$ cat src/rtl/bus_arbiter_rr.sv
// bus_arbiter_rr: two-core round-robin arbiter in front of the single gpiomem
// RAM port. It grants one core at a time, steers the owner's address, data
// and rw to the RAM, and returns synchronous read data with a one-cycle
// rvalid strobe.
//
// Handshake: a core raises coreX_request and holds it for as long as it wants
// the bus. coreX_grant is decoded from the registered FSM state, so it rises
// on the edge after the request is first sampled and the two grants are
// mutually exclusive. Every clock edge with coreX_grant=1 and coreX_request=1
// is one transfer; a read transfer produces coreX_rvalid exactly one cycle
// later, and coreX_data_out holds that value until the next rvalid.
//
// Ports:
//   clk, reset (async, active-low)
//   coreN_request/rw/address/data_in  in   core request side (N = 0,1)
//   coreN_grant/data_out/rvalid       out  core response side
//   RAM_address/RAM_data_in/rw        out  RAM command, zero outside transfers
//   RAM_data_out                      in   RAM read data, one cycle after address
//   dbg_state                         out  FSM state (0 IDLE, 1 OWN0, 2 OWN1)
module bus_arbiter_rr #(
  parameter int              CORE_AW  = 10,
  parameter int              RAM_AW   = 9,
  parameter int              DW       = 8,
  parameter int              MAX_HOLD = 16,
  parameter logic [DW-1:0]   OOR_DATA = 8'hFF
) (
  input  logic               clk,
  input  logic               reset,
  input  logic               core0_request,
  output logic               core0_grant,
  input  logic               core0_rw,
  input  logic [CORE_AW-1:0] core0_address,
  input  logic [DW-1:0]      core0_data_in,
  output logic [DW-1:0]      core0_data_out,
  output logic               core0_rvalid,
  input  logic               core1_request,
  output logic               core1_grant,
  input  logic               core1_rw,
  input  logic [CORE_AW-1:0] core1_address,
  input  logic [DW-1:0]      core1_data_in,
  output logic [DW-1:0]      core1_data_out,
  output logic               core1_rvalid,
  output logic [RAM_AW-1:0]  RAM_address,
  output logic [DW-1:0]      RAM_data_in,
  input  logic [DW-1:0]      RAM_data_out,
  output logic               rw,
  output logic [1:0]         dbg_state
);

  typedef enum logic [1:0] {
    S_IDLE = 2'd0,
    S_OWN0 = 2'd1,
    S_OWN1 = 2'd2
  } state_t;

  localparam int            TW   = $clog2(MAX_HOLD + 1);
  localparam logic [TW-1:0] TMAX = TW'(MAX_HOLD - 1);

  state_t          r_state;
  state_t          w_next;
  logic            r_last_owner;
  logic [TW-1:0]   r_tenure;
  logic            r_pend_valid;
  logic            r_pend_owner;
  logic            r_pend_oor;
  logic [DW-1:0]   r_hold0;
  logic [DW-1:0]   r_hold1;

  logic            w_xfer0;
  logic            w_xfer1;
  logic            w_oor0;
  logic            w_oor1;
  logic            w_rd;
  logic            w_sel_oor;
  logic            w_tenure_end;
  logic [DW-1:0]   w_rdata;

  assign w_oor0       = |core0_address[CORE_AW-1:RAM_AW];
  assign w_oor1       = |core1_address[CORE_AW-1:RAM_AW];
  assign w_xfer0      = (r_state == S_OWN0) & core0_request;
  assign w_xfer1      = (r_state == S_OWN1) & core1_request;
  assign w_tenure_end = (r_tenure == TMAX);

  // State register plus the bookkeeping that changes on state entry.
  always_ff @(posedge clk or negedge reset) begin
    if (!reset) begin
      r_state      <= S_IDLE;
      r_last_owner <= 1'b1;
      r_tenure     <= '0;
    end else begin
      r_state <= w_next;
      if (w_next != r_state) begin
        r_tenure <= '0;
        if (w_next == S_OWN0) r_last_owner <= 1'b0;
        if (w_next == S_OWN1) r_last_owner <= 1'b1;
      end else if (r_state != S_IDLE && !w_tenure_end) begin
        // Saturates at MAX_HOLD-1 while the other core stays quiet.
        r_tenure <= r_tenure + 1'b1;
      end
    end
  end

  // Next-state: round-robin on ties, direct handoff on release or tenure expiry.
  always_comb begin
    w_next = r_state;
    case (r_state)
      S_IDLE: begin
        if (core0_request && core1_request) w_next = r_last_owner ? S_OWN0 : S_OWN1;
        else if (core0_request)             w_next = S_OWN0;
        else if (core1_request)             w_next = S_OWN1;
        else                                w_next = S_IDLE;
      end
      S_OWN0: begin
        if (!core0_request)                    w_next = core1_request ? S_OWN1 : S_IDLE;
        else if (w_tenure_end && core1_request) w_next = S_OWN1;
        else                                   w_next = S_OWN0;
      end
      S_OWN1: begin
        if (!core1_request)                    w_next = core0_request ? S_OWN0 : S_IDLE;
        else if (w_tenure_end && core0_request) w_next = S_OWN0;
        else                                   w_next = S_OWN1;
      end
      default: w_next = S_IDLE;
    endcase
  end

  // Outputs: grants decoded from state, RAM command steered from the owner.
  always_comb begin
    core0_grant = (r_state == S_OWN0);
    core1_grant = (r_state == S_OWN1);
    dbg_state   = r_state;
    RAM_address = '0;
    RAM_data_in = '0;
    rw          = 1'b0;
    w_rd        = 1'b0;
    w_sel_oor   = 1'b0;
    if (w_xfer0) begin
      RAM_address = core0_address[RAM_AW-1:0];
      RAM_data_in = core0_data_in;
      rw          = core0_rw & ~w_oor0;
      w_rd        = ~core0_rw;
      w_sel_oor   = w_oor0;
    end else if (w_xfer1) begin
      RAM_address = core1_address[RAM_AW-1:0];
      RAM_data_in = core1_data_in;
      rw          = core1_rw & ~w_oor1;
      w_rd        = ~core1_rw;
      w_sel_oor   = w_oor1;
    end
  end

  // Pending read: remembers who issued it, so a read in flight across a
  // handoff still returns to its original owner.
  always_ff @(posedge clk or negedge reset) begin
    if (!reset) begin
      r_pend_valid <= 1'b0;
      r_pend_owner <= 1'b0;
      r_pend_oor   <= 1'b0;
    end else begin
      r_pend_valid <= w_rd;
      r_pend_owner <= w_xfer1;
      r_pend_oor   <= w_sel_oor;
    end
  end

  assign w_rdata      = r_pend_oor ? OOR_DATA : RAM_data_out;
  assign core0_rvalid = r_pend_valid & ~r_pend_owner;
  assign core1_rvalid = r_pend_valid &  r_pend_owner;

  // Hold registers keep the last returned value visible between strobes.
  always_ff @(posedge clk or negedge reset) begin
    if (!reset) begin
      r_hold0 <= '0;
      r_hold1 <= '0;
    end else begin
      if (core0_rvalid) r_hold0 <= w_rdata;
      if (core1_rvalid) r_hold1 <= w_rdata;
    end
  end

  assign core0_data_out = core0_rvalid ? w_rdata : r_hold0;
  assign core1_data_out = core1_rvalid ? w_rdata : r_hold1;

endmodule

$ cat config.mk
export PLATFORM = ihp-sg13g2
export DESIGN_NAME = bus_arbiter_rr
export DESIGN_NICKNAME = d
export VERILOG_FILES = /design/src/rtl/bus_arbiter_rr.sv
export SDC_FILE = /design/constraint.sdc
export NUM_CORES = 1
export LEC_CHECK = 0
export ABC_AREA = 0
export BUFFER_PORTS_ARGS = -buffer_cell sg13g2_buf_2
export CAP_MARGIN = 20
export CORE_MARGIN = 30
export CORE_UTILIZATION = 42
export DETAILED_ROUTE_END_ITERATION = 10
export PLACE_DENSITY_LB_ADDON = 0.25
export SYNTH_ARGS = -nofsm -noshare
export SYNTH_HDL_FRONTEND = slang
export SYNTH_SLANG_ARGS = --single-unit
$ cat constraint.sdc
create_clock -name clk -period 1.1 [get_ports clk]
set_input_delay 0.165 -clock clk [delete_from_list [all_inputs] [get_ports clk]]
set_output_delay 0.165 -clock clk [all_outputs]
set_load 0.02 [all_outputs]
# [Word-level counts from Yosys, hierarchy flattened]
# Cells that the tools add are included.
# Widths: inputs -> output; s select.
[totals] reg_bits=27 in_bits=50 output_inout_bits=40 wordCells=63
[op_classes] addsub=1 eq_ne=6 mux=27 n_bitwise=11 n_reduce_logical=10
[op_table] cell="$mux 8" n=5
[op_table] cell="$mux 9" n=2
[op_table] cell="$mux 2" n=8
[op_table] cell="$mux 5" n=2
[op_table] cell="$mux 1" n=9
[op_table] cell="$and 1x1->1" n=6
[op_table] cell="$pmux 2 s3" n=1
[op_table] cell="$reduce_bool 2->1" n=3
[op_table] cell="$add 5x1->5 const B" n=1
[op_table] cell="$eq 5x4->1 const B" n=1
[op_table] cell="$not 1->1" n=5
[op_table] cell="$eq 2x1->1 const B" n=2
[op_table] cell="$eq 2x2->1 const B" n=2
[op_table] cell="$logic_and 1x1->1" n=4
[op_table] cell="$logic_not 2->1" n=1
[op_table] cell="$ne 2x2->1" n=1
[op_table] cell="$reduce_and 2->1" n=1
[op_table] cell="$logic_not 1->1" n=1

# [Longest topological paths before layout]
# Gate-level depths: netlist (run 1).
[depth] ltp_word=8 depth_mapped=5 depth_no_buf=4

# [Worst setup path after synthesis (run 1)]
# No wires, ideal clock.
[synth_timing] path_type="register to output" start="register r_state[0] (netlist: dbg_state[0])" end="output rw" arrival_ns=0.997 t_required_ns=0.935 slack_ns=-0.062 path_stages_with_launch=6 n_path_buf=1 cell_sequence="dfrbpq_1 nor2b_1 and2_1 buf_1 nand3b_1 o21ai_1"
[synth_via] word_cells_on_any_way=6 classes_between="eq/ne: 2; mux: 2; bitwise: 2"
[synth_rtl] item="start: declaration" line_no="59" rtl="state_t r_state;"
[synth_rtl] item="start signal: assignment" line_no="91" rtl="r_state <= w_next;"
[synth_rtl] item="$eq 2x1->1"
[synth_rtl] item="via core0_grant" line_no="30" rtl="output logic core0_grant,"
[synth_rtl] item="$and 1x1->1" line_no="80" rtl="assign w_xfer0 = (r_state == S_OWN0) & core0_request;"
[synth_rtl] item="$mux 1" line_no="137" rtl="if (w_xfer0) begin"
[synth_rtl] item="end: declaration" line_no="46" rtl="output logic rw,"
# The timed path passes the listed nets, and every way through them passes these cells.

# [Final worst setup path (run 1)]
[layout_timing] start="register r_state[0] (netlist: dbg_state[0])" end="output RAM_address[6]"
[layout_via] elab_chain_len=4 word_cells_on_any_way=6 classes_between="eq/ne: 2; mux: 2; bitwise: 2"
[layout_lines] item="$eq 2x2->1" line_no="81" rtl="assign w_xfer1 = (r_state == S_OWN1) & core1_request;"
[layout_lines] item="$and 1x1->1" line_no="81"
[layout_lines] item="$mux 9" line_no="143" rtl="end else if (w_xfer1) begin"
[layout_lines] item="$mux 9 *" line_no="137"
[layout_lines] item="end: declaration" line_no="43" rtl="output logic [RAM_AW-1:0] RAM_address,"
# Mark *: on every way between the ends. The rest lies on a longest branch, timed or not.

==> results of run 1 <==
[metal layers]
metal	part of all wire, %	vias to the layer above
Metal1	-	894
Metal2	56	743
Metal3	43	31
Metal4	1.3	0
Metal5	0	-
[power by group]
part | switching, mW | internal (mW)
Combinational | 0.711 | 0.604
Clock | 0.188 | 0.171
Sequential | 0.0684 | 1.77
Total | 0.968 | 2.55
[worst max-delay path, cell delays in order, from the launching register on]
cell      delay (ns)
dfrbpq_2        0.19
nor2b_2         0.10
and2_2          0.17
buf_8           0.11
a22oi_1         0.06
inv_1           0.07
buf_8           0.09
[metrics by stage]
step	power (mW)	setup WS [ns]
after CTS	3.41	-0.0477
after global routing	3.69	-0.120
final	3.51	-0.0540
after detailed placement	2.92	0.0349
after global placement	2.90	0.0498
after floorplan	2.42	0.00786
[cell usage after synthesis]
master	count	area share, %
a21oi_1	1	0.34
a221oi_1	4	2.2
a22oi_1	18	7.4
and2_1	3	1.0
and3_1	2	0.96
and4_1	1	0.55
and4_2	1	0.62
buf_1	9	2.5
buf_2	1	0.34
dfrbpq_1	27	50
inv_1	26	5.4
mux2_2	2	1.5
nand2_1	21	5.8
nand2b_1	4	1.4
nand3_1	3	1.0
nand3b_1	3	1.4
nand4_1	1	0.41
nor2_1	16	4.4
nor2b_1	3	1.0
nor2b_2	1	0.48
nor3_1	5	1.7
nor4_1	1	0.41
o21ai_1	21	7.2
or2_1	1	0.34
or3_1	1	0.48
xnor2_1	1	0.55
xor2_1	1	0.55
[cell type report]
cell class	instances	area, µm²	share of cell area, %
clock buffer	5	72.6	1.72
clock inverter	1	5.44	0.129
inverter	26	147	3.49
multi-input combinational	115	1120	26.5
sequential	27	1330	31.5
timing repair buffer	138	1550	36.7
[registers in the layout, indices dropped and copies added (netlist names)]
signal / cells
r_pend_oor: 1
r_pend_owner: 1
r_hold0: 8
r_last_owner: 1
dbg_state: 2
r_tenure: 5
r_hold1: 8
r_pend_valid: 1
[how the worst max path moves through the flow]
stage,end,from,slack [ns]
after floorplan,rw,dbg_state[0],0.008
after global placement,dbg_state[0],r_tenure[3],0.05
after global routing,RAM_address[1],dbg_state[0],-0.12
after detailed placement,RAM_address[1],core1_request,0.03
final,RAM_address[6],dbg_state[0],-0.05
after CTS,RAM_address[1],dbg_state[0],-0.05
[cell families after synthesis]
| logic type | after synthesis | share of synthesized area, % |
|---|---|---|
| compound gates | 44 | 17.1 |
| simple gates | 67 | 22.0 |
| buf+inv | 36 | 8.17 |
| mux | 2 | 1.51 |
| flops | 27 | 50.0 |
| xor+xnor | 2 | 1.10 |
[timing repair]
item | 4_1_cts | 5_1_grt
resized for setup | 33 | 19
endpoints found under the setup margin | 32 | 36
pin swaps | 19 | 22
setup buffers | 5 | 19
hold endpoints to repair | 0 | 0
==> run summary, run 1 <==
Status: finished, violations left
Failing checks: negative setup slack
GR Util Metal2: 14.2%
Routed WL: 8.35 mm
Final min period: 1.15 ns
Syn Inst Count: 178
WP data required: 0.94 ns
Syn Nets: 228
Critical R2R Launch: dbg_state[1]
Crit path DAT: 0.99 ns
Area of the core: 0.00595 mm²
Crit Path Max Fanout: 8
Vias in the first global route: 1649
R2r endpoint: r_tenure[0]
Initial Util: 44.4%
Worst setup margin: -0.0540 ns
DR vias/cell: 5.35
Final Skew: 0.000872 ns
#FFs+latches synth: 27
Overflow after GRT: 0
Skew-Pair Late Insertion Delay: 0.19 ns
Setup crit start kind: flop
Gr usage total: 5.61%
Class of the tightest hold or removal check: in -> reg
Max IR drop VDD: 7250 µV
Ratio of cells with drive above 1 in the final layout: 39.4%
Seq/Total Area, Yosys: 50.0%
Final setup violation count: 18
Pwr dens: 834 mW/mm²
Core Util, Final: 70.9%
Die H: 139 µm
Layout area overhead: 59.5%
First-pass GRT wire length: 11.8 mm
Commonest non-fill, non-tap cells in the layout: buf_2, buf_1, dfrbpq_1
Synth Cell Area: 0.00264 mm²
Hpwl dp: 6.76 mm
Tap cells: 0
Leak: 144 nW
Slew headroom: 90.8%
Slew @ Worst Pin: 0.230 ns
CTS clock-pin slew for the worst setup and hold paths: 0.05 ns
RSZ-0062 raised after global routing: true
Total Nets Final: 363
Drt initial violations: 69
Metal3 Use GR: 8.80%
WS Path Type: reg -> out
DP Cell Count: 282
Number of distinct library cells after synthesis: 27
I/O pin count: 90
Post-detailed-route count of antenna-violating nets: 0
CP endpoint kind: primary output
Post-route insts no fill: 312
Diode count: 0
CTS Root Cell: buf_4
Path depth of the worst reg2reg path: 6
Metal4 usage: 0%
PortBufs: 89
Slew Limit Fails: 0
Chip width: 139 µm
GR peak layer: Metal2
Largest buffer count on any clock path: 2
Cts bufs inserted: 5
Row count: 20
YS warnings: 1
Hold_buf cts: 0
Mean post-synth cell area: 14.9 µm²
Hold endpoint: r_pend_valid
Fin Setup TNS: -0.495 ns
Maxcap violations: 0
Routability Congestion: 0.588
Die area: 0.0194 mm²
Worst Hold Launch: core1_rw
Vias: 1668
DRT Metal2 WL: 4.68 mm
Most common cell after layout, fill and taps aside: buf_2
H-tree levels: 2
Drt first pass iters: 4
DP Area: 0.00356 mm²
Metal4 WL: 107 µm
DR WL/cell: 26.8 µm
Number of remaining DRC errors: 0
Fmax achieved: 867 MHz
TritonCTS clock tree: done
Final hold vios: 0
Hold path cells: 2
Final instance area: 0.00422 mm²
Pins over their fanout limit: 0
Initial antenna violation count: 0
Largest net degree at the start of global routing: 9
Clock sink total: 27
Min Hold Slack: 0.128 ns
Fill count: 299
WL Metal3: 3.57 mm
Reg-to-reg slack, setup: 0.08 ns
Period utilization: 105%
Note: power is estimated with default switching activity, not from simulation.
==> inputs of run 2 (changes only) <==
==> constraint.sdc (replaced) <==
create_clock -name clk -period 1.1 [get_ports clk]
set_input_delay 0.22 -clock clk [delete_from_list [all_inputs] [get_ports clk]]
set_output_delay 0.22 -clock clk [all_outputs]
set_load 0.02 [all_outputs]
==> run summary, run 2 (same netlist as run 1, synthesis figures left out) <==
Number of remaining DRC errors: 0
Metal4 WL: 294 µm
Post-route insts no fill: 315
Most used cell, CP: buf_2
CTS clock-pin slew for the worst setup and hold paths: 0.05 ns
DRT Metal2 WL: 5.63 mm
DP Cell Count: 283
Pins over their fanout limit: 0
Slew headroom: 91.3%
Setup crit start kind: flop
Total Nets Final: 366
Multi-input gate area: 0.00112 mm²
Drt first pass iters: 4
Worst path cell trace: nor2b_2, and2_2, buf_2, nand3b_1, o21ai_1, buf_2
Period utilization: 112%
Most common cell after layout, fill and taps aside: buf_2
Skew-Pair Late Insertion Delay: 0.20 ns
Gr usage total: 6.00%
Largest buffer count on any clock path: 2
Slowest stage delay, CP: 0.20 ns
Failing checks: negative setup slack
Leak: 144 nW
Overflow after GRT: 0
WP data required: 0.88 ns
CP endpoint kind: primary output
WL Metal3: 2.86 mm
Crit path DAT: 1.01 ns
Diode count: 0
Max IR drop VDD: 4840 µV
Pwr dens: 846 mW/mm²
Slew Limit Fails: 0
RSZ-0062 raised after global routing: true
Layout area overhead: 58.5%
Class of the tightest hold or removal check: in -> reg
PortBufs: 89
DR vias/cell: 5.35
Commonest non-fill, non-tap cells in the layout: buf_2, buf_1, inv_1
Final Skew: 0.00646 ns
First-pass GRT wire length: 12.6 mm
Post-detailed-route count of antenna-violating nets: 0
I/O pin count: 90
Vias: 1685
Drt initial violations: 106
Initial antenna violation count: 0
Reg area: 0.00133 mm²
WS Path Type: reg -> out
Slowest CP cell: dfrbpq_2
Row count: 20
Total power: 3.54 mW
Chip width: 139 µm
Fmax achieved: 811 MHz
Final setup violation count: 29
Area of the core: 0.00595 mm²
Hpwl dp: 6.96 mm
Final min period: 1.23 ns
Routed WL: 8.79 mm
Tap cells: 0
H-tree levels: 2
Biggest regs: r_hold0 x8, r_hold1 x8, r_tenure x5
Slew @ Worst Pin: 0.219 ns
Die H: 139 µm
Top sig layer: Metal4
Status: finished, violations left
Largest net degree at the start of global routing: 9
Routability Congestion: 0.530
Fill count: 301
Maxcap violations: 0
Initial Util: 44.4%
Hold_buf cts: 0
CTS Root Cell: buf_4
Cts bufs inserted: 5
DR WL/cell: 27.9 µm
Clock sink total: 27
Vias in the first global route: 1738
Crit Path Max Fanout: 5
Die area: 0.0194 mm²
Worst setup margin: -0.133 ns
TritonCTS clock tree: done
Final hold vios: 0
Ratio of cells with drive above 1 in the final layout: 39.7%
==> run 2: area by class of cell <==
type                            instances  area share [%]
Clock buffer                            5            1.73
Clock inverter                          1           0.130
Inverter                               26            3.46
Multi-Input combinational cell        115            26.7
Sequential cell                        27            31.7
Timing Repair Buffer                  141            36.2
==> run 2: path summary, 6_finish.rpt <==
kind | start | to | slack, ns | cells past startpoint
worst max-delay path | dbg_state[0] | rw | -0.13 | 6
worst min-delay path | core1_rw | r_pend_valid | 0.20 | 2
worst max register to register | r_pend_owner | r_hold0[1] | 0.04 | 8
worst min register to register | r_hold0[4] | r_hold0[4] | 0.29 | 2
max in group asynchronous | reset | r_tenure[4] | 0.60 | 2
min in group asynchronous | reset | dbg_state[0] | 0.27 | 1
==> run 2: routing by layer <==
| layer | up-vias | GRT usage [%] |
|---|---|---|
| Metal4 | 0 | 0.395 |
| Metal2 | 745 | 17.4 |
| Metal3 | 40 | 7.43 |
| Metal5 | - | 0 |
| Metal1 | 900 | - |
==> run 2: report_power, final <==
part | total [mW] | switching, mW | internal, mW
registers | 1.84 | 0.0702 | 1.77
logic | 1.33 | 0.723 | 0.606
clock network | 0.371 | 0.200 | 0.171
==> run 2: critical path, delay by kind of cell (launching register included) <==
| kind | cells | cell delay [ns] |
|---|---|---|
| compound gates | 1 | 0.05 |
| simple gates | 3 | 0.35 |
| flops | 1 | 0.20 |
| buf+inv | 2 | 0.22 |
==> run 2: per-stage QoR <==
| stage | utilization (%) | hold slack, ns | setup slack [ns] | TNS [ns] | cell area (µm²) |
|---|---|---|---|---|---|
| after floorplan | - | 0.270 | 0.00148 | 0 | 2650 |
| after global placement | 60.8 | 0.281 | 0.0721 | 0 | 3620 |
| after detailed placement | 60.8 | 0.283 | -0.0283 | -0.0283 | 3620 |
| after CTS | 68.4 | 0.171 | -0.128 | -1.68 | 4070 |
| after global routing | 70.4 | 0.196 | -0.190 | -4.05 | 4190 |
| final | 70.4 | 0.204 | -0.133 | -1.84 | 4190 |
==> run 2: timing repair <==
item | CTS | global route
setup buffers | 21 | 7
resized for setup | 24 | 13
endpoints found under the hold margin | 0 | 0
pin swaps | 26 | 9
endpoints found under the setup margin | 35 | 39
==> inputs of run 3 (changes only) <==
==> constraint.sdc (replaced) <==
create_clock -name clk -period 1.1 [get_ports clk]
set_input_delay 0.055 -clock clk [delete_from_list [all_inputs] [get_ports clk]]
set_output_delay 0.055 -clock clk [all_outputs]
set_load 0.02 [all_outputs]
==> run summary, run 3 (same netlist as run 1, synthesis figures left out) <==
WL Metal3: 3.55 mm
Maxcap violations: 0
Commonest non-fill, non-tap cells in the layout: buf_2, inv_1, dfrbpq_1
Drt first pass iters: 4
Fmax achieved: 922 MHz
Leak: 154 nW
Crit path DAT: 1.03 ns
Period utilization: 98.6%
Chip width: 139 µm
PortBufs: 89
RSZ-0062 raised after global routing: true
Total power: 3.37 mW
Routability Congestion: 0.596
Row count: 20
Worst path cell trace: buf_8, nand3b_1, inv_2, buf_2, a22oi_1, inv_1, buf_8
Initial Util: 44.4%
Path depth of the worst reg2reg path: 6
Final setup violation count: 0
DRT Metal2 WL: 4.17 mm
Die H: 139 µm
Hold path cells: 2
WP data required: 1.04 ns
Gr usage total: 5.25%
Vias in the first global route: 1618
WS Path Type: reg -> out
Metal4 WL: 252 µm
Slew Limit Fails: 0
Total Nets Final: 347
R2r endpoint: r_tenure[2]
Number of remaining DRC errors: 0
TritonCTS clock tree: done
Ratio of cells with drive above 1 in the final layout: 39.5%
Post-detailed-route count of antenna-violating nets: 0
Die area: 0.0194 mm²
CTS Root Cell: buf_4
Initial antenna violation count: 0
Pins over their fanout limit: 0
Slew @ Worst Pin: 0.297 ns
Fill count: 311
Routed WL: 7.97 mm
Largest net degree at the start of global routing: 9
Final hold vios: 0
Overflow after GRT: 0
Post-route insts no fill: 296
Diode count: 0
DR WL/cell: 26.9 µm
Status: completed
Reg-to-reg slack, setup: 0.05 ns
Clock sink total: 27
Crit Path Max Fanout: 5
Critical R2R Launch: r_tenure[3]
Cts bufs inserted: 5
Area of the core: 0.00595 mm²
Class of the tightest hold or removal check: in -> reg
Largest buffer count on any clock path: 2
H-tree levels: 2
Drt initial violations: 115
Skew-Pair Late Insertion Delay: 0.19 ns
DP Cell Count: 276
I/O pin count: 90
Hold endpoint: r_pend_valid
Slowest stage delay, CP: 0.21 ns
First-pass GRT wire length: 11.1 mm
CTS clock-pin slew for the worst setup and hold paths: 0.04 ns
Top sig layer: Metal4
DR vias/cell: 5.48
Pwr dens: 848 mW/mm²
Slowest CP cell: dfrbpq_2
Final min period: 1.09 ns
Setup crit start kind: flop
Final Skew: 0.00226 ns
Tap cells: 0
Worst Hold Launch: core1_rw
Most common cell after layout, fill and taps aside: buf_2
Max IR drop VDD: 12300 µV
Hpwl dp: 6.66 mm
Min Hold Slack: 0.0261 ns
Vias: 1622
Layout area overhead: 50.4%
CP endpoint kind: primary output
Biggest regs: r_hold0 x8, r_hold1 x8, r_tenure x5
Most used cell, CP: buf_8
Slew headroom: 88.2%
-- run 3: layer usage --
layer | global-route usage (%) | vias up
Metal1 | - | 861
Metal5 | 0 | -
Metal4 | 0 | 0
Metal2 | 13.0 | 726
Metal3 | 8.49 | 35
-- run 3: layout make-up --
class	count	area [µm²]	area share (%)
Timing Repair Buffer	122	1310	32.8
Multi-Input combinational cell	115	1120	28.2
Inverter	26	143	3.60
Clock buffer	5	72.6	1.82
Clock inverter	1	5.44	0.137
Sequential cell	27	1330	33.3
-- run 3: what timing repair did --
item / in CTS / in global routing
resized for setup: 9 / 21
hold endpoints to repair: 0 / 0
setup endpoints to repair: 21 / 29
setup buffers: 6 / 10
hold buffers: 0 / 0
gates cloned: 0 / 0
pin swaps: 2 / 15
-- run 3: worst max-delay path, delay by kind of cell, from the launching register on --
kind,cells,cell delay (ns)
buffers and inverters,5,0.42
DFF,1,0.21
and+or+nand+nor,1,0.13
AOI/OAI and AO/OA,1,0.08
-- run 3: stage by stage --
| stage | utilization [%] | cell area (µm²) | TNS (ns) | setup slack, ns |
|---|---|---|---|---|
| floorplan | - | 2640 | 0 | 0.0341 |
| global placement | 59.5 | 3540 | 0 | 0.0342 |
| detailed placement | 59.5 | 3540 | 0 | 0.00163 |
| CTS | 62.3 | 3710 | 0 | 0.00278 |
| global route | 66.8 | 3980 | -0.465 | -0.0508 |
| finish | 66.8 | 3980 | 0 | 0.0150 |
-- run 3: worst max path at each step --
stage / start / endpoint / slack, ns / cells past startpoint
after floorplan: dbg_state[0] / r_tenure[4] / 0.03 / 5
after global placement: r_tenure[3] / r_tenure[2] / 0.03 / 5
after detailed placement: r_tenure[3] / r_tenure[2] / 0.002 / 5
after CTS: dbg_state[0] / RAM_address[8] / 0.003 / 7
after global routing: dbg_state[0] / RAM_address[1] / -0.05 / 7
final: dbg_state[0] / RAM_address[1] / 0.01 / 7
-- run 3: power by group --
part	internal (mW)	switching, mW
registers	1.77	0.0734
logic	0.512	0.662
clock network	0.170	0.181
total	2.45	0.917
